`config.mk`:
```
export PLATFORM = asap7
export DESIGN_NAME = paddle_ctrl_n
export DESIGN_NICKNAME = d
export VERILOG_FILES = /design/src/rtl/paddle_ctrl_n.sv
export SDC_FILE = /design/constraint.sdc
export NUM_CORES = 1
export LEC_CHECK = 0
export ABC_CLOCK_PERIOD_IN_PS = 410
export BUFFER_PORTS_ARGS = -buffer_cell BUFx2_ASAP7_75t_R
export CAP_MARGIN = 20
export CORE_UTILIZATION = 55
export CORNER = BC
export DETAILED_ROUTE_END_ITERATION = 16
export PLACE_DENSITY = 0.77
export SLEW_MARGIN = 0
export SYNTH_ARGS = -nofsm -noshare
export SYNTH_HDL_FRONTEND = slang
export SYNTH_SLANG_ARGS = --single-unit
```
`constraint.sdc`:
```
# times in ps, capacitances in fF
create_clock -name clk -period 410 [get_ports clk]
set_input_delay 61.5 -clock clk [delete_from_list [all_inputs] [get_ports clk]]
set_output_delay 61.5 -clock clk [all_outputs]
set_load 1 [all_outputs]
```
`src/rtl/paddle_ctrl_n.sv`:
```
// N-player paddle controller: synchronised/debounced buttons, tick-paced moves with slow-to-fast acceleration, screen clamping.
// Optional `define PADDLE_AI_EN adds ball_y/ai_mode inputs that let a paddle track the ball.
module paddle_ctrl_n #(
    parameter int NUM_PADDLES = 2,
    parameter int POS_W       = 10,
    parameter int SCREEN_H    = 480,
    parameter int PADDLE_H    = 80,
    parameter int TICK_DIV    = 800000,
    parameter int DEB_CYCLES  = 480000,
    parameter int STEP_SLOW   = 2,
    parameter int STEP_FAST   = 6,
    parameter int ACCEL_TICKS = 15
) (
    input  logic                           clk,
    input  logic                           reset,
    input  logic [NUM_PADDLES-1:0]         btn_up,
    input  logic [NUM_PADDLES-1:0]         btn_dn,
    input  logic                           freeze,
`ifdef PADDLE_AI_EN
    input  logic [POS_W-1:0]               ball_y,
    input  logic [NUM_PADDLES-1:0]         ai_mode,
`endif
    output logic [NUM_PADDLES*POS_W-1:0]   pos_y,
    output logic [NUM_PADDLES-1:0]         moving,
    output logic                           frame_tick
);
    localparam int NB     = 2 * NUM_PADDLES;
    localparam int EXT_W  = POS_W + 1;
    localparam int TICK_W = $clog2(TICK_DIV + 1);
    localparam int DEB_W  = $clog2(DEB_CYCLES + 1);
    localparam int HOLD_W = $clog2(ACCEL_TICKS + 1);

    localparam logic [TICK_W-1:0] TICK_LAST  = TICK_W'(TICK_DIV - 1);
    localparam logic [DEB_W-1:0]  DEB_LAST   = DEB_W'(DEB_CYCLES - 1);
    localparam logic [HOLD_W-1:0] ACCEL_N    = HOLD_W'(ACCEL_TICKS);
    localparam logic [HOLD_W-1:0] HOLD_ONE   = HOLD_W'(1);
    localparam logic [EXT_W-1:0]  POS_MAX    = EXT_W'(SCREEN_H - PADDLE_H);
    localparam logic [POS_W-1:0]  POS_RST    = POS_W'((SCREEN_H - PADDLE_H) / 2);
    localparam logic [EXT_W-1:0]  STEP_S     = EXT_W'(STEP_SLOW);
    localparam logic [EXT_W-1:0]  STEP_F     = EXT_W'(STEP_FAST);
`ifdef PADDLE_AI_EN
    localparam logic [EXT_W-1:0]  HALF_H     = EXT_W'(PADDLE_H / 2);
    localparam logic [EXT_W-1:0]  AI_BAND    = EXT_W'(4);
`endif

    typedef enum logic [1:0] {ST_IDLE = 2'd0, ST_SLOW = 2'd1, ST_FAST = 2'd2} state_t;
    typedef enum logic [1:0] {DIR_NONE = 2'd0, DIR_UP = 2'd1, DIR_DN = 2'd2} dir_t;

    // Button bit b: up buttons in the low half, down buttons in the high half.
    logic [NB-1:0]     w_btn_raw;
    logic [NB-1:0]     r_btn_meta, r_btn_sync, r_btn_deb;
    logic [DEB_W-1:0]  r_deb_cnt [NB];
    logic [TICK_W-1:0] r_tick_cnt;
    logic              r_frame_tick;

    state_t            r_state [NUM_PADDLES];
    dir_t              r_dir   [NUM_PADDLES];
    logic [HOLD_W-1:0] r_hold  [NUM_PADDLES];
    logic [POS_W-1:0]  r_pos   [NUM_PADDLES];
    logic [NUM_PADDLES-1:0] r_moving;

    state_t            w_state_nxt [NUM_PADDLES];
    dir_t              w_dir_nxt   [NUM_PADDLES];
    dir_t              w_dir       [NUM_PADDLES];
    dir_t              w_mv_dir    [NUM_PADDLES];
    logic [HOLD_W-1:0] w_hold_nxt  [NUM_PADDLES];
    logic [HOLD_W-1:0] w_hold_inc  [NUM_PADDLES];
    logic [EXT_W-1:0]  w_step      [NUM_PADDLES];
    logic [EXT_W-1:0]  w_pos_ext   [NUM_PADDLES];
    logic [EXT_W-1:0]  w_pos_sum   [NUM_PADDLES];
    logic [EXT_W-1:0]  w_pos_new   [NUM_PADDLES];
    logic [POS_W-1:0]  w_pos_nxt   [NUM_PADDLES];
    logic [NUM_PADDLES-1:0] w_move_nxt;
`ifdef PADDLE_AI_EN
    logic [EXT_W-1:0]  w_centre    [NUM_PADDLES];
    logic [EXT_W-1:0]  w_ball_ext;
`endif

    assign w_btn_raw = {btn_dn, btn_up};

    // Two-flop synchroniser and per-button debounce counter.
    always_ff @(posedge clk or negedge reset) begin
        if (!reset) begin
            r_btn_meta <= '0;
            r_btn_sync <= '0;
            r_btn_deb  <= '0;
            for (int b = 0; b < NB; b++) r_deb_cnt[b] <= '0;
        end else begin
            r_btn_meta <= w_btn_raw;
            r_btn_sync <= r_btn_meta;
            for (int b = 0; b < NB; b++) begin
                if (r_btn_sync[b] == r_btn_deb[b]) begin
                    r_deb_cnt[b] <= '0;
                end else if (r_deb_cnt[b] == DEB_LAST) begin
                    r_btn_deb[b] <= r_btn_sync[b];
                    r_deb_cnt[b] <= '0;
                end else begin
                    r_deb_cnt[b] <= r_deb_cnt[b] + DEB_W'(1);
                end
            end
        end
    end

    // Free-running movement tick divider.
    always_ff @(posedge clk or negedge reset) begin
        if (!reset) begin
            r_tick_cnt   <= '0;
            r_frame_tick <= 1'b0;
        end else if (r_tick_cnt == TICK_LAST) begin
            r_tick_cnt   <= '0;
            r_frame_tick <= 1'b1;
        end else begin
            r_tick_cnt   <= r_tick_cnt + TICK_W'(1);
            r_frame_tick <= 1'b0;
        end
    end

    // Per-paddle next-state, step selection and clamped position.
    always_comb begin
`ifdef PADDLE_AI_EN
        w_ball_ext = {1'b0, ball_y};
`endif
        for (int i = 0; i < NUM_PADDLES; i++) begin
            if (r_btn_deb[i] && !r_btn_deb[NUM_PADDLES+i]) begin
                w_dir[i] = DIR_UP;
            end else if (!r_btn_deb[i] && r_btn_deb[NUM_PADDLES+i]) begin
                w_dir[i] = DIR_DN;
            end else begin
                w_dir[i] = DIR_NONE;
            end
            w_state_nxt[i] = r_state[i];
            w_dir_nxt[i]   = r_dir[i];
            w_hold_nxt[i]  = r_hold[i];
            w_hold_inc[i]  = r_hold[i] + HOLD_ONE;
            w_mv_dir[i]    = DIR_NONE;
            w_step[i]      = '0;

            case (r_state[i])
                ST_IDLE: begin
                    if (w_dir[i] != DIR_NONE) begin
                        w_state_nxt[i] = ST_SLOW;
                        w_dir_nxt[i]   = w_dir[i];
                        w_hold_nxt[i]  = HOLD_ONE;
                        w_mv_dir[i]    = w_dir[i];
                        w_step[i]      = STEP_S;
                    end else begin
                        w_hold_nxt[i]  = '0;
                    end
                end
                ST_SLOW, ST_FAST: begin
                    if (w_dir[i] == DIR_NONE) begin
                        w_state_nxt[i] = ST_IDLE;
                        w_dir_nxt[i]   = DIR_NONE;
                        w_hold_nxt[i]  = '0;
                    end else if (w_dir[i] != r_dir[i]) begin
                        w_state_nxt[i] = ST_SLOW;
                        w_dir_nxt[i]   = w_dir[i];
                        w_hold_nxt[i]  = HOLD_ONE;
                        w_mv_dir[i]    = w_dir[i];
                        w_step[i]      = STEP_S;
                    end else if (r_state[i] == ST_FAST) begin
                        w_mv_dir[i]    = w_dir[i];
                        w_step[i]      = STEP_F;
                    end else begin
                        w_hold_nxt[i]  = w_hold_inc[i];
                        w_mv_dir[i]    = w_dir[i];
                        w_step[i]      = STEP_S;
                        if (w_hold_inc[i] == ACCEL_N) begin
                            w_state_nxt[i] = ST_FAST;
                        end else begin
                            w_state_nxt[i] = ST_SLOW;
                        end
                    end
                end
                default: begin
                    w_state_nxt[i] = ST_IDLE;
                    w_dir_nxt[i]   = DIR_NONE;
                    w_hold_nxt[i]  = '0;
                end
            endcase

`ifdef PADDLE_AI_EN
            w_centre[i] = {1'b0, r_pos[i]} + HALF_H;
            if (ai_mode[i]) begin
                w_state_nxt[i] = ST_IDLE;
                w_dir_nxt[i]   = DIR_NONE;
                w_hold_nxt[i]  = '0;
                w_step[i]      = STEP_S;
                if (w_ball_ext > w_centre[i] + AI_BAND) begin
                    w_mv_dir[i] = DIR_DN;
                end else if (w_ball_ext + AI_BAND < w_centre[i]) begin
                    w_mv_dir[i] = DIR_UP;
                end else begin
                    w_mv_dir[i] = DIR_NONE;
                end
            end else begin
                w_centre[i] = w_centre[i];
            end
`endif

            if (freeze) begin
                w_state_nxt[i] = ST_IDLE;
                w_dir_nxt[i]   = DIR_NONE;
                w_hold_nxt[i]  = '0;
                w_mv_dir[i]    = DIR_NONE;
                w_step[i]      = '0;
            end else begin
                w_mv_dir[i]    = w_mv_dir[i];
            end

            // One spare bit keeps the add/subtract free of wrap-around before clamping.
            w_pos_ext[i] = {1'b0, r_pos[i]};
            w_pos_sum[i] = w_pos_ext[i] + w_step[i];
            case (w_mv_dir[i])
                DIR_UP:  w_pos_new[i] = (w_pos_ext[i] < w_step[i]) ? '0 : (w_pos_ext[i] - w_step[i]);
                DIR_DN:  w_pos_new[i] = (w_pos_sum[i] > POS_MAX) ? POS_MAX : w_pos_sum[i];
                default: w_pos_new[i] = w_pos_ext[i];
            endcase
            w_pos_nxt[i]  = w_pos_new[i][POS_W-1:0];
            w_move_nxt[i] = (w_pos_new[i] != w_pos_ext[i]);
        end
    end

    // Paddle state commits only on the edge that sees the frame tick.
    always_ff @(posedge clk or negedge reset) begin
        if (!reset) begin
            r_moving <= '0;
            for (int i = 0; i < NUM_PADDLES; i++) begin
                r_state[i] <= ST_IDLE;
                r_dir[i]   <= DIR_NONE;
                r_hold[i]  <= '0;
                r_pos[i]   <= POS_RST;
            end
        end else if (r_frame_tick) begin
            r_moving <= w_move_nxt;
            for (int i = 0; i < NUM_PADDLES; i++) begin
                r_state[i] <= w_state_nxt[i];
                r_dir[i]   <= w_dir_nxt[i];
                r_hold[i]  <= w_hold_nxt[i];
                r_pos[i]   <= w_pos_nxt[i];
            end
        end
    end

    // Pack per-paddle positions onto the output bus.
    always_comb begin
        pos_y = '0;
        for (int i = 0; i < NUM_PADDLES; i++) pos_y[i*POS_W +: POS_W] = r_pos[i];
    end

    assign moving     = r_moving;
    assign frame_tick = r_frame_tick;
endmodule

```
# ---- Yosys cells after proc, flatten, opt, wreduce, memory -nomap -nowiden
# Index checks and enable logic that the tools add are counted.
dict set report word_totals {
  register_bits 147
  out_inout_bits 23
  inputBits 7
}
dict set report classes {
  eq_ne 29
  bitwise 4
  reduce_logical 26
  n_mux 76
  magnitude_cmp 4
  n_addsub 11
}
# cell count
set ops {}
lappend ops {{19-bit 2-to-1 mux} 8}
lappend ops {{19-bit by 1-bit adder with 19-bit output (second input constant)} 4}
lappend ops {{19-bit equality test (second input constant)} 4}
lappend ops {{11-bit 2-to-1 mux} 6}
lappend ops {{2-bit 2-to-1 mux} 32}
lappend ops {{11-bit one-hot mux with 2 select lines} 2}
lappend ops {{4-bit 2-to-1 mux} 8}
lappend ops {{2-bit one-hot mux with 2 select lines} 6}
lappend ops {{10-bit by 11-bit adder with 11-bit output} 2}
lappend ops {{11-bit by 9-bit greater-than comparator with 1-bit output (second input constant)} 2}
lappend ops {{10-bit by 11-bit < comparator with 1-bit output} 2}
lappend ops {{11-bit by 10-bit != test with 1-bit output} 2}
lappend ops {{10-bit by 11-bit subtractor with 11-bit output} 2}
lappend ops {{20-bit by 1-bit adder with 20-bit output (second input constant)} 1}
lappend ops {{20-bit equality test (second input constant)} 1}
lappend ops {{20-bit 2-to-1 mux} 1}
lappend ops {{3-bit 2-to-1 mux} 6}
lappend ops {{4-bit one-hot mux with 2 select lines} 2}
lappend ops {{3-bit one-hot mux with 2 select lines} 2}
lappend ops {{2-bit AND reduction} 6}
lappend ops {{3-bit AND reduction} 4}
lappend ops {{5-bit != test (second input constant)} 2}
lappend ops {{4-bit by 1-bit adder with 4-bit output (second input constant)} 2}
lappend ops {{2-bit by 1-bit equality test with 1-bit output (second input constant)} 4}
lappend ops {{other kinds (13)} 39}

# ---- Longest topological paths before layout
# Gate-level depths: netlist of run 1.
dict set report logic_depth {
  word_depth 14
  ltp_mapped 15
}

# ---- Least setup slack after synthesis of run 1
# Ideal clock, no wire load.
dict set report synth_path {
  path_kind {reg2reg}
  startpoint {register r_btn_deb[3]}
  endpoint {register r_pos, in the netlist pos_y[13]}
  path_slack_ps 2.6
  path_buffers 1
  period_less_slack_ps 407.4
  setup_time_ps 15.6
  path_stages_with_launch 15
  required_ps 394.4
  arrival_time_ps 391.8
  path_cell_list {DFFASRHQNx1 > BUFx2 > XNOR2x2 > OR4x1 > NOR2x1 > INVx1 > FAx1 > INVx1 > OR3x1 > NAND3x1 > AND5x1 > OR2x2 > AOI221x1 > AO21x1 > OAI22x1}
}
dict set report synth_via {
  elab_chain_cells 12
}
# element line_no
set synth_lines {}
lappend synth_lines {{start, declared} 51} ;# logic [NB-1:0] r_btn_meta, r_btn_sync, r_btn_deb;
lappend synth_lines {{start signal, assigned by index} 95} ;# r_btn_deb[b] <= r_btn_sync[b];
lappend synth_lines {{1-bit logical AND or 1-bit zero test (tied branches)} {126, 124}}
lappend synth_lines {{2-bit 2-to-1 mux or 1-bit logical AND (tied branches)} {126, 124}}
lappend synth_lines {{2-bit 2-to-1 mux *} 124} ;# if (r_btn_deb[i] && !r_btn_deb[NUM_PADDLES+i]) begin
lappend synth_lines {{2-bit != test} 155} ;# end else if (w_dir[i] != r_dir[i]) begin
lappend synth_lines {{3-bit 2-to-1 mux} 155}
lappend synth_lines {{3-bit 2-to-1 mux} 151} ;# if (w_dir[i] == DIR_NONE) begin
lappend synth_lines {{3-bit one-hot mux with 2 select lines} 138} ;# case (r_state[i])
lappend synth_lines {{11-bit 2-to-1 mux} 201} ;# if (freeze) begin
lappend synth_lines {{10-bit by 11-bit adder with 11-bit output} 213} ;# w_pos_sum[i] = w_pos_ext[i] + w_step[i];
lappend synth_lines {{11-bit by 9-bit greater-than comparator with 1-bit output} 216} ;# DIR_DN: w_pos_new[i] = (w_pos_sum[i] > POS_MAX) ? POS_MAX : w_pos_sum[i];
lappend synth_lines {{11-bit 2-to-1 mux} 216}
lappend synth_lines {{11-bit one-hot mux with 2 select lines *} 214} ;# case (w_mv_dir[i])
lappend synth_lines {{end signal, assigned by index} 240} ;# r_pos[i] <= w_pos_nxt[i];
lappend synth_lines {{end, declared} 59} ;# logic [POS_W-1:0] r_pos [NUM_PADDLES];
# Mark *: on every way between the ends. The rest lies on a longest branch, timed or not.
# A chain may end at the register's enable or synchronous reset.

# ---- Final worst setup path of run 1
dict set report layout_path {
  startpoint {register r_btn_deb[2]}
  endpoint {register r_moving[0], in the netlist moving[0]}
}
dict set report layout_via {
  elab_chain_cells 13
}
# element line_no
set layout_lines {}
lappend layout_lines {{1-bit logical AND or 1-bit zero test (tied branches)} {126, 124}}
lappend layout_lines {{2-bit 2-to-1 mux or 1-bit logical AND (tied branches)} {126, 124}}
lappend layout_lines {{2-bit 2-to-1 mux *} 124}
lappend layout_lines {{2-bit != test} 155}
lappend layout_lines {{3-bit 2-to-1 mux} 155}
lappend layout_lines {{3-bit 2-to-1 mux} 151}
lappend layout_lines {{3-bit one-hot mux with 2 select lines} 138}
lappend layout_lines {{11-bit 2-to-1 mux} 201}
lappend layout_lines {{10-bit by 11-bit adder with 11-bit output} 213}
lappend layout_lines {{11-bit by 9-bit greater-than comparator with 1-bit output} 216}
lappend layout_lines {{11-bit 2-to-1 mux} 216}
lappend layout_lines {{11-bit one-hot mux with 2 select lines *} 214}
lappend layout_lines {{11-bit by 10-bit != test with 1-bit output *} 220} ;# w_move_nxt[i] = (w_pos_new[i] != w_pos_ext[i]);
lappend layout_lines {{end signal, assigned} 235} ;# r_moving <= w_move_nxt;
lappend layout_lines {{end, declared} 60} ;# logic [NUM_PADDLES-1:0] r_moving;
# Marks and branches as above.

==> results of run 1 <==
## worst max-delay path: stages (launching register included)
cell and delay, ps:
DFFASRHQNx1 56, INVx1 22, AND3x1 21, OA21x2 19, OA21x2 21, INVx1 11
FAx1 34, INVx1 24, OR5x1 39, AO32x1 28, OA211x2 29, OR3x1 24
AO221x1 21, AO221x1 24, OA31x2 17
## where the power goes
| part | internal (W) | total [W] | switching, W |
|---|---|---|---|
| Combinational | 0.0000171 | 0.0000530 | 0.0000358 |
| Clock | 0.000289 | 0.000526 | 0.000237 |
| Sequential | 0.000328 | 0.000335 | 0.00000758 |
| Total | 0.000634 | 0.000914 | 0.000280 |
## layer usage
metal	vias up	track usage (%)	part of all wire [%]
M4	45	1.99	9.0
M5	0	2.08	2.0
M6	0	0	0
M2	4758	22.4	39
M7	-	0	0
M3	449	17.7	50
M1	3217	-	-
## cell families (layout without fill, tap and decap cells)
| group | count (synthesis) | in the layout | share of synthesized area (%) |
|---|---|---|---|
| xor+xnor | 39 | 39 | 5.05 |
| fa+ha+maj | 4 | 4 | 0.659 |
| flops | 147 | 147 | 44.9 |
| compound gates | 169 | 169 | 16.1 |
| simple gates | 377 | 377 | 28.3 |
| buf+inv | 118 | 172 | 4.88 |
| other cells | 1 | 147 | 0.0353 |
## flip-flops by register name (all words and copies together) (netlist names)
signal / count
r_state: 4
r_hold: 8
r_deb_cnt: 76
r_dir: 4
frame_tick: 1
moving: 2
r_btn_meta: 4
pos_y: 20
r_btn_sync: 4
r_btn_deb: 4
r_tick_cnt: 20
## layout make-up
class / count / area [um^2]
well taps: 110 / 3.21
tie cells: 147 / 6.43
fillers: 1160 / 81.1
clock buffers: 20 / 3.95
clock inverters: 12 / 1.37
inverters: 88 / 3.85
multi-input cells: 589 / 62.2
flip-flops and latches: 147 / 55.7
repair buffers: 52 / 4.36
## Yosys cell counts
| library cell | number | area share (%) |
|---|---|---|
| OA21x2 | 44 | 3.6 |
| BUFx3 | 1 | 0.071 |
| NOR3x1 | 6 | 0.78 |
| OA31x2 | 5 | 0.88 |
| BUFx2 | 29 | 1.7 |
| AOI221x1 | 2 | 0.33 |
| AND2x2 | 39 | 2.8 |
| AND2x4 | 1 | 0.12 |
| AND3x1 | 79 | 5.6 |
| AND4x1 | 17 | 1.4 |
| OR5x1 | 21 | 2.0 |
| INVx1 | 88 | 3.1 |
| AO21x1 | 32 | 2.3 |
| NAND2x1 | 66 | 4.7 |
| AO22x1 | 7 | 0.74 |
| AND5x1 | 8 | 0.75 |
| XNOR2x2 | 11 | 1.4 |
| FAx1 | 4 | 0.66 |
| OR3x1 | 47 | 3.3 |
| AO222x2 | 1 | 0.14 |
| AO31x2 | 2 | 0.38 |
| OAI22x1 | 4 | 0.47 |
| AOI21x1 | 10 | 0.94 |
| OR4x1 | 27 | 2.2 |
| AOI22x1 | 3 | 0.35 |
| OA211x2 | 11 | 1.0 |
| NOR2x1 | 23 | 1.6 |
| OR2x2 | 41 | 2.9 |
| AO32x1 | 3 | 0.28 |
| NAND3x1 | 2 | 0.26 |
| XOR2x2 | 28 | 3.6 |
| AO211x2 | 1 | 0.19 |
| OAI21x1 | 33 | 3.1 |
| DFFASRHQNx1 | 147 | 45 |
| AOI211x1 | 4 | 0.56 |
| OA22x2 | 1 | 0.12 |
| AO221x1 | 6 | 0.71 |
| TIEHIx1 | 1 | 0.035 |
## through the flow
stage | power [W] | hold slack, ps | utilization [%] | cell area [um^2]
floorplan | 0.000377 | 30.8 | - | 130
global placement | 0.000393 | 31.0 | 60.8 | 135
detailed placement | 0.000394 | 31.4 | 60.9 | 135
CTS | 0.000918 | 2.49 | 63.5 | 141
global route | 0.000941 | 5.18 | 63.5 | 141
finish | 0.000914 | 8.61 | 63.5 | 141
## path summary, 6_finish.rpt
kind | from | slack [ps] | endpoint | cells after the start
worst max register to register | r_btn_deb[2] | 13 | moving[0] | 14
max in group asynchronous | reset | 307 | pos_y[17] | 3
worst max-delay path | r_btn_deb[2] | 13 | moving[0] | 14
worst min register to register | r_btn_meta[1] | 32 | r_btn_sync[1] | 1
min in group asynchronous | reset | 14 | r_deb_cnt[64] | 2
worst min-delay path | btn_up[1] | 9 | r_btn_meta[1] | 2
## repair_timing
item / CTS / global route
endpoints found under the hold margin: 4 / 2
gates resized for setup: 0 / 0
hold buffers: 4 / 1
==> out/results.txt, run 1 <==
Run status -> finished, final reports clean
DRT Wirelength -> 2.07 mm
Yosys warns -> 1
Initial core utilization -> 55.8%
Req. time, crit path -> 468 ps
CTS HTree Levels -> 4
WS Path Type -> flip-flop to flip-flop
Wl on M2 -> 802 um
Clock skew -> 4.72 ps
Unique masters post-synth -> 38
Initial DRC Count -> 220
Synth-to-layout area growth -> 13.8%
CORE AREA -> 222 um^2
Port Buffers -> 29
Drt first pass iters -> 4
Height of the die -> 17.0 um
CTS buffer count -> 17
Critical path data arrival time -> 455 ps
Worst-path maximum fanout -> 5
Antenna Cells -> 0
Max transition margin -> 72.7%
Overall die width -> 17.0 um
Setup repair bufs after CTS -> 0
Nets@finish -> 1,053
Post-DP HPWL -> 1.50 mm
M4 wire length -> 187 um
Syn Area/Cell -> 0.145 um^2
Pins over their slew limit -> 0
Yosys reg bits -> 147
Clock Root Buffer -> BUFx4
DR vias/cell -> 7.27
Final WS setup -> 13.2 ps
Final setup violation count -> 0
Minimum clock period -> 397 ps
CTS tree -> done
Clock Pin Slew Worst Setup and Hold Paths -> 13 ps
Ratio of cells with drive above 1 in the final layout -> 25.5%
Pwr Density -> 6480 mW/mm^2
Instance count of the mapped netlist -> 855
Final Hold Violating Endpoints -> 0
Clock Sinks -> 147
# IOs -> 30
Leak -> 73.0 nW
Dpl cells -> 1,128
Rows -> 55
Die Footprint -> 289 um^2
Worst VDD drop -> 2.50 mV
Total grt overflow -> 0
Hold WC Path Type -> input pin to flip-flop
Register area share after synthesis -> 44.9%
Final period util -> 96.8%
Fmax achieved -> 2520 MHz
Mapped cell area -> 124 um^2
Antenna Nets Post-Route -> 0
Total Routing Usage GR -> 8.98%
Number of global-route vias before repair -> 7,569
Leading cell types in the layout, fill and taps excluded -> DFFASRHQNx1, TIEHIx1, INVx1, AND3x1, NAND2x1
DR WL M3 -> 1.04 mm
Total number of vias -> 8,469
Least-Margin Pin Slew -> 87.5 ps
Total negative slack -> 0 ps
Worst Setup Start Kind -> flip-flop
Routed wire per std cell -> 1.77 um
Crit. End Element -> flip-flop
MaxCap Viol Count -> 0
Pre-CTS WS -> 16.5 ps
First-pass GRT wire length -> 3.46 mm
Non-Filler Instances -> 1,165
Largest net degree at the start of global routing -> 55
# DRC -> 0
Unrepaired setup endpoints after global routing -> false
CTS max path bufs -> 2
Final Wtd Congestion -> 0.610
Worst-skew pair later-pin latency -> 63 ps
Power figures use the tool's default switching activity.
==> run 2, diff against run 1 <==
--- a/config.mk
+++ b/config.mk
@@ -8,8 +8,10 @@
 export ABC_CLOCK_PERIOD_IN_PS = 410
 export BUFFER_PORTS_ARGS = -buffer_cell BUFx2_ASAP7_75t_R
 export CAP_MARGIN = 20
+export CORE_ASPECT_RATIO = 1.25
 export CORE_UTILIZATION = 55
 export CORNER = BC
+export CTS_BUF_LIST = BUFx16f_ASAP7_75t_R
 export DETAILED_ROUTE_END_ITERATION = 16
 export PLACE_DENSITY = 0.77
 export SLEW_MARGIN = 0
==> run 2 against run 1 <==
Net effect:
- routed wire length rose by 1.3%
- flip-flop and latch count did not move
- clock skew up 8.1 ps
- fmax down 0.42%
- worst hold slack got worse by 1.2 ps
- global-route usage up 0.19 points
- die area grew 0.13%
==> out/results.txt, run 2 (synthesis gave the netlist of run 1 again) <==
Post-DP HPWL -> 1.50 mm
Reg2Reg Setup Slack -> 12 ps
First-pass GRT wire length -> 3.56 mm
CORE AREA -> 221 um^2
Final Wtd Congestion -> 0.616
Leak -> 74.0 nW
Pwr Total -> 0.00104 W
WS Path Type -> flip-flop to flip-flop
Clock Root Buffer -> BUFx16f
Cell internal pwr -> 0.000741 W
Initial DRC Count -> 268
Clock skew -> 12.8 ps
Reg2Reg Depth -> 15
PostCTS Resize Cnt -> 0
Max transition margin -> 47.3%
Cts hold-fix bufs -> 0
Leading cell types in the layout, fill and taps excluded -> DFFASRHQNx1, TIEHIx1, INVx1, AND3x1, NAND2x1
CTS max path bufs -> 2
Number of global-route vias before repair -> 7,776
Nets@finish -> 1,046
DR vias/cell -> 7.26
# IOs -> 30
Overall die width -> 15.4 um
Total grt overflow -> 0
Die Footprint -> 290 um^2
P_sw -> 0.000296 W
Antenna Cells -> 0
Run status -> finished, final reports clean
Largest reg by FF count -> r_deb_cnt
CP max stage delay -> 60 ps
Total negative slack -> 0 ps
Routed wire per std cell -> 1.79 um
Initial core utilization -> 56.2%
MaxCap Viol Count -> 0
Clock Pin Slew Worst Setup and Hold Paths -> 10 ps
Req. time, crit path -> 447 ps
Clock Power Share -> 62.7%
Switching Fraction -> 28.5%
Pre-CTS WS -> 20.2 ps
Height of the die -> 18.8 um
Hold WC Path Type -> input pin to flip-flop
Hold Crit Start -> btn_dn[1]
Setup repair bufs after CTS -> 0
Max stage delay cell, worst path -> DFFASRHQNx1
Antenna Nets Post-Route -> 0
Port Buffers -> 29
Worst Setup Start Kind -> flip-flop
Final Hold Violating Endpoints -> 0
Minimum clock period -> 398 ps
Crit. End Element -> flip-flop
CTS buffer count -> 17
DRT Wirelength -> 2.09 mm
Launching point of the worst reg2reg path -> r_btn_deb[2]
Seq pwr share -> 32.4%
Rows -> 61
CTS tree -> done
Worst R2R End -> moving[0]
Max FFs per register -> 76
Pins over their slew limit -> 0
CP cell instances -> INVx1 > AND3x1 > OA21x2 > OA21x2 > INVx1 > FAx1 > BUFx3 > XNOR2x2 > OR3x1 > AO32x1 > OA211x2 > OR3x1 > AO221x1 > AO221x1 > OA31x2
Fmax achieved -> 2510 MHz
Pwr Density -> 7310 mW/mm^2
Final period util -> 97.2%
Largest net degree at the start of global routing -> 61
Total number of vias -> 8,490
Total Routing Usage GR -> 9.17%
Synth-to-layout area growth -> 14.4%
Ratio of cells with drive above 1 in the final layout -> 24.9%
# DRC -> 0
Unrepaired setup endpoints after global routing -> false
Worst-skew pair later-pin latency -> 53 ps
CTS HTree Levels -> 4
Worst-path maximum fanout -> 7
Drt first pass iters -> 4
Final setup violation count -> 0
Critical path data arrival time -> 436 ps
Hold path endpoint -> r_btn_meta[3]
Clock Sinks -> 147
Worst VDD drop -> 4.93 mV
Final WS setup -> 11.5 ps
Least-Margin Pin Slew -> 168 ps
WHS Path Cells -> 1
Combinational share of power -> 4.9%
-- run 2: cell types whose count changed in the layout (fill, tap and decap cells not counted), sizes merged --
| cell | delta |
|---|---|
| BUF | -10 |
| INV | +3 |
| CKINVDC | -1 |
-- run 2: power groups by stage --
stage | clock network [W] | logic [W] | registers, W
after detailed placement | 0 | 0.0000502 | 0.000343
after floorplan | 0 | 0.0000357 | 0.000342
after CTS | 0.000656 | 0.0000504 | 0.000337
after global placement | 0 | 0.0000501 | 0.000343
final | 0.000650 | 0.0000507 | 0.000336
after global routing | 0.000674 | 0.0000544 | 0.000337
-- run 2: worst max-delay path by stage --
| stage | from | end | slack (ps) | cells past startpoint |
|---|---|---|---|---|
| floorplan | r_btn_deb[3] | pos_y[13] | 3 | 14 |
| global placement | r_btn_deb[1] | moving[1] | 25 | 14 |
| detailed placement | r_btn_deb[2] | moving[0] | 20 | 15 |
| CTS | r_btn_deb[1] | moving[1] | 13 | 14 |
| global route | r_btn_deb[1] | moving[1] | 2 | 14 |
| finish | r_btn_deb[2] | moving[0] | 12 | 15 |
-- run 2: critical path, delay by kind of cell, from the launching register on --
kind                       cells  cell delay, ps
AOI/OAI and AO/OA              7             157
xor gates and xnor gates       1              25
adders and majority gates      1              23
buffers and inverters          3              57
DFF                            1              60
and+or+nand+nor                3              65
-- run 2: through the flow --
step           hold WS, ps  cells  util, %  instance area, um^2
5_1_grt               6.23   1169     64.3                  142
3_5_place_dp          32.5   1138     61.3                  135
6_report              7.38   1169     64.3                  142
2_1_floorplan         30.8   1001        -                  130
3_3_place_gp          32.5   1138     61.3                  135
4_1_cts               5.37   1169     64.3                  142
-- run 2: per-layer routing --
| metal | vias up | global-route usage, % | wire length (um) |
|---|---|---|---|
| M4 | 54 | 2.10 | 171 |
| M6 | 0 | 0 | 0 |
| M5 | 0 | 2.60 | 48 |
| M3 | 475 | 19.5 | 1110 |
| M1 | 3202 | - | - |
| M7 | - | 0 | 0 |
| M2 | 4759 | 20.7 | 764 |
-- run 2: final cells by class --
class | count | area (um^2)
fill | 1176 | 78.7
multi-input combinational | 589 | 62.2
sequential | 147 | 55.7
tie | 147 | 6.43
clock buffer | 17 | 5.45
inverter | 88 | 3.85
timing repair buffer | 45 | 3.59
tap | 122 | 3.56
clock inverter | 14 | 1.11
==> run 3, diff against run 2 <==
--- a/config.mk
+++ b/config.mk
@@ -6,14 +6,15 @@
 export NUM_CORES = 1
 export LEC_CHECK = 0
 export ABC_CLOCK_PERIOD_IN_PS = 410
-export BUFFER_PORTS_ARGS = -buffer_cell BUFx2_ASAP7_75t_R
 export CAP_MARGIN = 20
 export CORE_ASPECT_RATIO = 1.25
 export CORE_UTILIZATION = 55
 export CORNER = BC
 export CTS_BUF_LIST = BUFx16f_ASAP7_75t_R
 export DETAILED_ROUTE_END_ITERATION = 16
-export PLACE_DENSITY = 0.77
+export DONT_BUFFER_PORTS = 1
+export MAX_ROUTING_LAYER = M5
+export PLACE_DENSITY = 0.76
 export SLEW_MARGIN = 0
 export SYNTH_ARGS = -nofsm -noshare
 export SYNTH_HDL_FRONTEND = slang
==> constraint.sdc (replaced) <==
# times in ps, capacitances in fF
create_clock -name clk -period 410 [get_ports clk]
set_input_delay 82 -clock clk [delete_from_list [all_inputs] [get_ports clk]]
set_output_delay 82 -clock clk [all_outputs]
set_load 1 [all_outputs]
==> run 3 against run 2 <==
Net effect:
- clock power grew 3%
- global-route usage grew 2.4 points
- critical endpoint is now pos_y[13]
- combinational power shrank 28%
- highest routed layer unchanged
- sequential power is essentially flat
==> out/results.txt, run 3 (synthesis gave the netlist of run 1 again) <==
Reg2Reg Setup Slack -> 7 ps
Req. time, crit path -> 439 ps
Clock skew -> 6.44 ps
P_sw -> 0.000298 W
Switching Fraction -> 28.7%
PostCTS Resize Cnt -> 0
Largest reg by FF count -> r_deb_cnt
# DRC -> 0
Seq pwr share -> 32.4%
Overall die width -> 15.4 um
# IOs -> 30
Total grt overflow -> 0
Number of global-route vias before repair -> 7,714
Max transition margin -> 23.0%
Post-DP HPWL -> 1.43 mm
DR vias/cell -> 7.40
Final Hold Violating Endpoints -> 0
Height of the die -> 18.8 um
Initial core utilization -> 56.2%
Least-Margin Pin Slew -> 246 ps
Pwr Total -> 0.00104 W
Pins over their slew limit -> 0
Ratio of cells with drive above 1 in the final layout -> 22.6%
Fmax achieved -> 2480 MHz
# fillers -> 1,153
Antenna Cells -> 0
Family with the most delay on the worst path -> simple AND/OR/NAND/NOR gates
Hold slack -> 20.3 ps
Routed wire per std cell -> 1.83 um
DRT Wirelength -> 2.08 mm
Run status -> finished, final reports clean
CP cell instances -> XOR2x2 > OA21x2 > OA21x2 > NOR2x1 > INVx1 > FAx1 > INVx1 > OR3x1 > NAND3x1 > AND5x2 > OR2x2 > AOI221x1 > AO21x1 > OAI22x1
Unrepaired setup endpoints after global routing -> false
Clock Sinks -> 147
CORE AREA -> 221 um^2
Worst VDD drop -> 4.54 mV
Crit. End Element -> flip-flop
Nets@finish -> 1,012
CTS buffer count -> 17
Clock Root Buffer -> BUFx16f
WS Path Type -> flip-flop to flip-flop
Combinational share of power -> 3.5%
Leading cell types in the layout, fill and taps excluded -> DFFASRHQNx1, TIEHIx1, INVx1, AND3x1, NAND2x1
Clock Pin Slew Worst Setup and Hold Paths -> 10 ps
Synth-to-layout area growth -> 12.9%
Setup repair bufs after CTS -> 0
Worst-skew pair later-pin latency -> 49 ps
CTS tree -> done
Final period util -> 98.4%
CP max stage delay -> 62 ps
Critical path data arrival time -> 432 ps
Final setup violation count -> 0
MaxCap Viol Count -> 0
Total number of vias -> 8,403
Hold WC Path Type -> input pin to flip-flop
Total Routing Usage GR -> 11.6%
Largest net degree at the start of global routing -> 148
CTS max path bufs -> 2
WP buf/inv -> 2
CTS HTree Levels -> 4
Max FFs per register -> 76
Worst-path maximum fanout -> 8
Rows -> 61
Port Buffers -> 0
Initial DRC Count -> 220
Leak -> 71.7 nW
Final Wtd Congestion -> 0.674
Drt first pass iters -> 4
Cts hold-fix bufs -> 0
Max stage delay cell, worst path -> DFFASRHQNx1
Total negative slack -> 0 ps
Worst Setup Start Kind -> flip-flop
Cell internal pwr -> 0.000742 W
Clock Power Share -> 64.1%
Minimum clock period -> 403 ps
Die Footprint -> 290 um^2
Antenna Nets Post-Route -> 0
Pwr Density -> 7430 mW/mm^2
First-pass GRT wire length -> 3.46 mm
run 3: cell types whose count changed in the layout (fill, tap and decap cells not counted), sizes merged:
cell and change:
BUF -34, CKINVDC +2, INV -1
run 3: metrics by stage:
| stage | setup slack [ps] | util, % | instances | area (um^2) |
|---|---|---|---|---|
| 2_1_floorplan | 4.76 | - | 1001 | 131 |
| 3_3_place_gp | 21.5 | 60.2 | 1104 | 133 |
| 4_1_cts | 10.0 | 63.5 | 1136 | 140 |
| 6_report | 6.72 | 63.5 | 1136 | 140 |
| 5_1_grt | 0.696 | 63.5 | 1136 | 140 |
| 3_5_place_dp | 15.7 | 60.2 | 1104 | 133 |
run 3: area by class of cell:
cell class / count / area, um^2 / area share, %
Multi-Input combinational cell: 589 / 62.3 / 44.5
Tap cell: 122 / 3.56 / 2.54
Inverter: 88 / 3.85 / 2.75
Clock buffer: 17 / 5.45 / 3.89
Clock inverter: 15 / 1.72 / 1.23
Sequential cell: 147 / 55.7 / 39.8
Timing Repair Buffer: 11 / 0.962 / 0.687
Tie cell: 147 / 6.43 / 4.59
run 3: worst register-to-register path: stages (launching register included):
cell,delay [ps]
DFFASRHQNx1,62
XOR2x2,31
OA21x2,17
OA21x2,22
NOR2x1,22
INVx1,14
FAx1,21
INVx1,27
OR3x1,33
NAND3x1,18
AND5x2,40
OR2x2,26
AOI221x1,21
AO21x1,24
OAI22x1,11
run 3: power by group through the flow:
| stage | clock network [W] | logic [W] | registers [W] |
|---|---|---|---|
| after floorplan | 0 | 0.0000357 | 0.000342 |
| after global placement | 0 | 0.0000356 | 0.000343 |
| after CTS | 0.000672 | 0.0000359 | 0.000337 |
| after global routing | 0.000690 | 0.0000388 | 0.000337 |
| final | 0.000667 | 0.0000364 | 0.000337 |
| after detailed placement | 0 | 0.0000357 | 0.000343 |
run 3: worst paths after layout:
| kind | startpoint | end | depth (start not counted) |
|---|---|---|---|
| max in group asynchronous | reset | pos_y[17] | 0 |
| min in group asynchronous | reset | r_deb_cnt[73] | 0 |
| worst min-delay path | btn_dn[0] | r_btn_meta[2] | 0 |
| worst max register to register | r_btn_deb[1] | pos_y[13] | 14 |
| worst min register to register | r_btn_meta[3] | r_btn_sync[3] | 1 |
| worst max-delay path | r_btn_deb[1] | pos_y[13] | 14 |
run 3: routing by layer:
layer / GRT usage, % / vias to the layer above / wire length, um
M1: - / 3135 / -
M2: 19.9 / 4771 / 767
M3: 18.6 / 449 / 1080
M4: 2.55 / 48 / 186
M5: 2.41 / 0 / 45
M6: - / 0 / 0
M7: - / - / 0
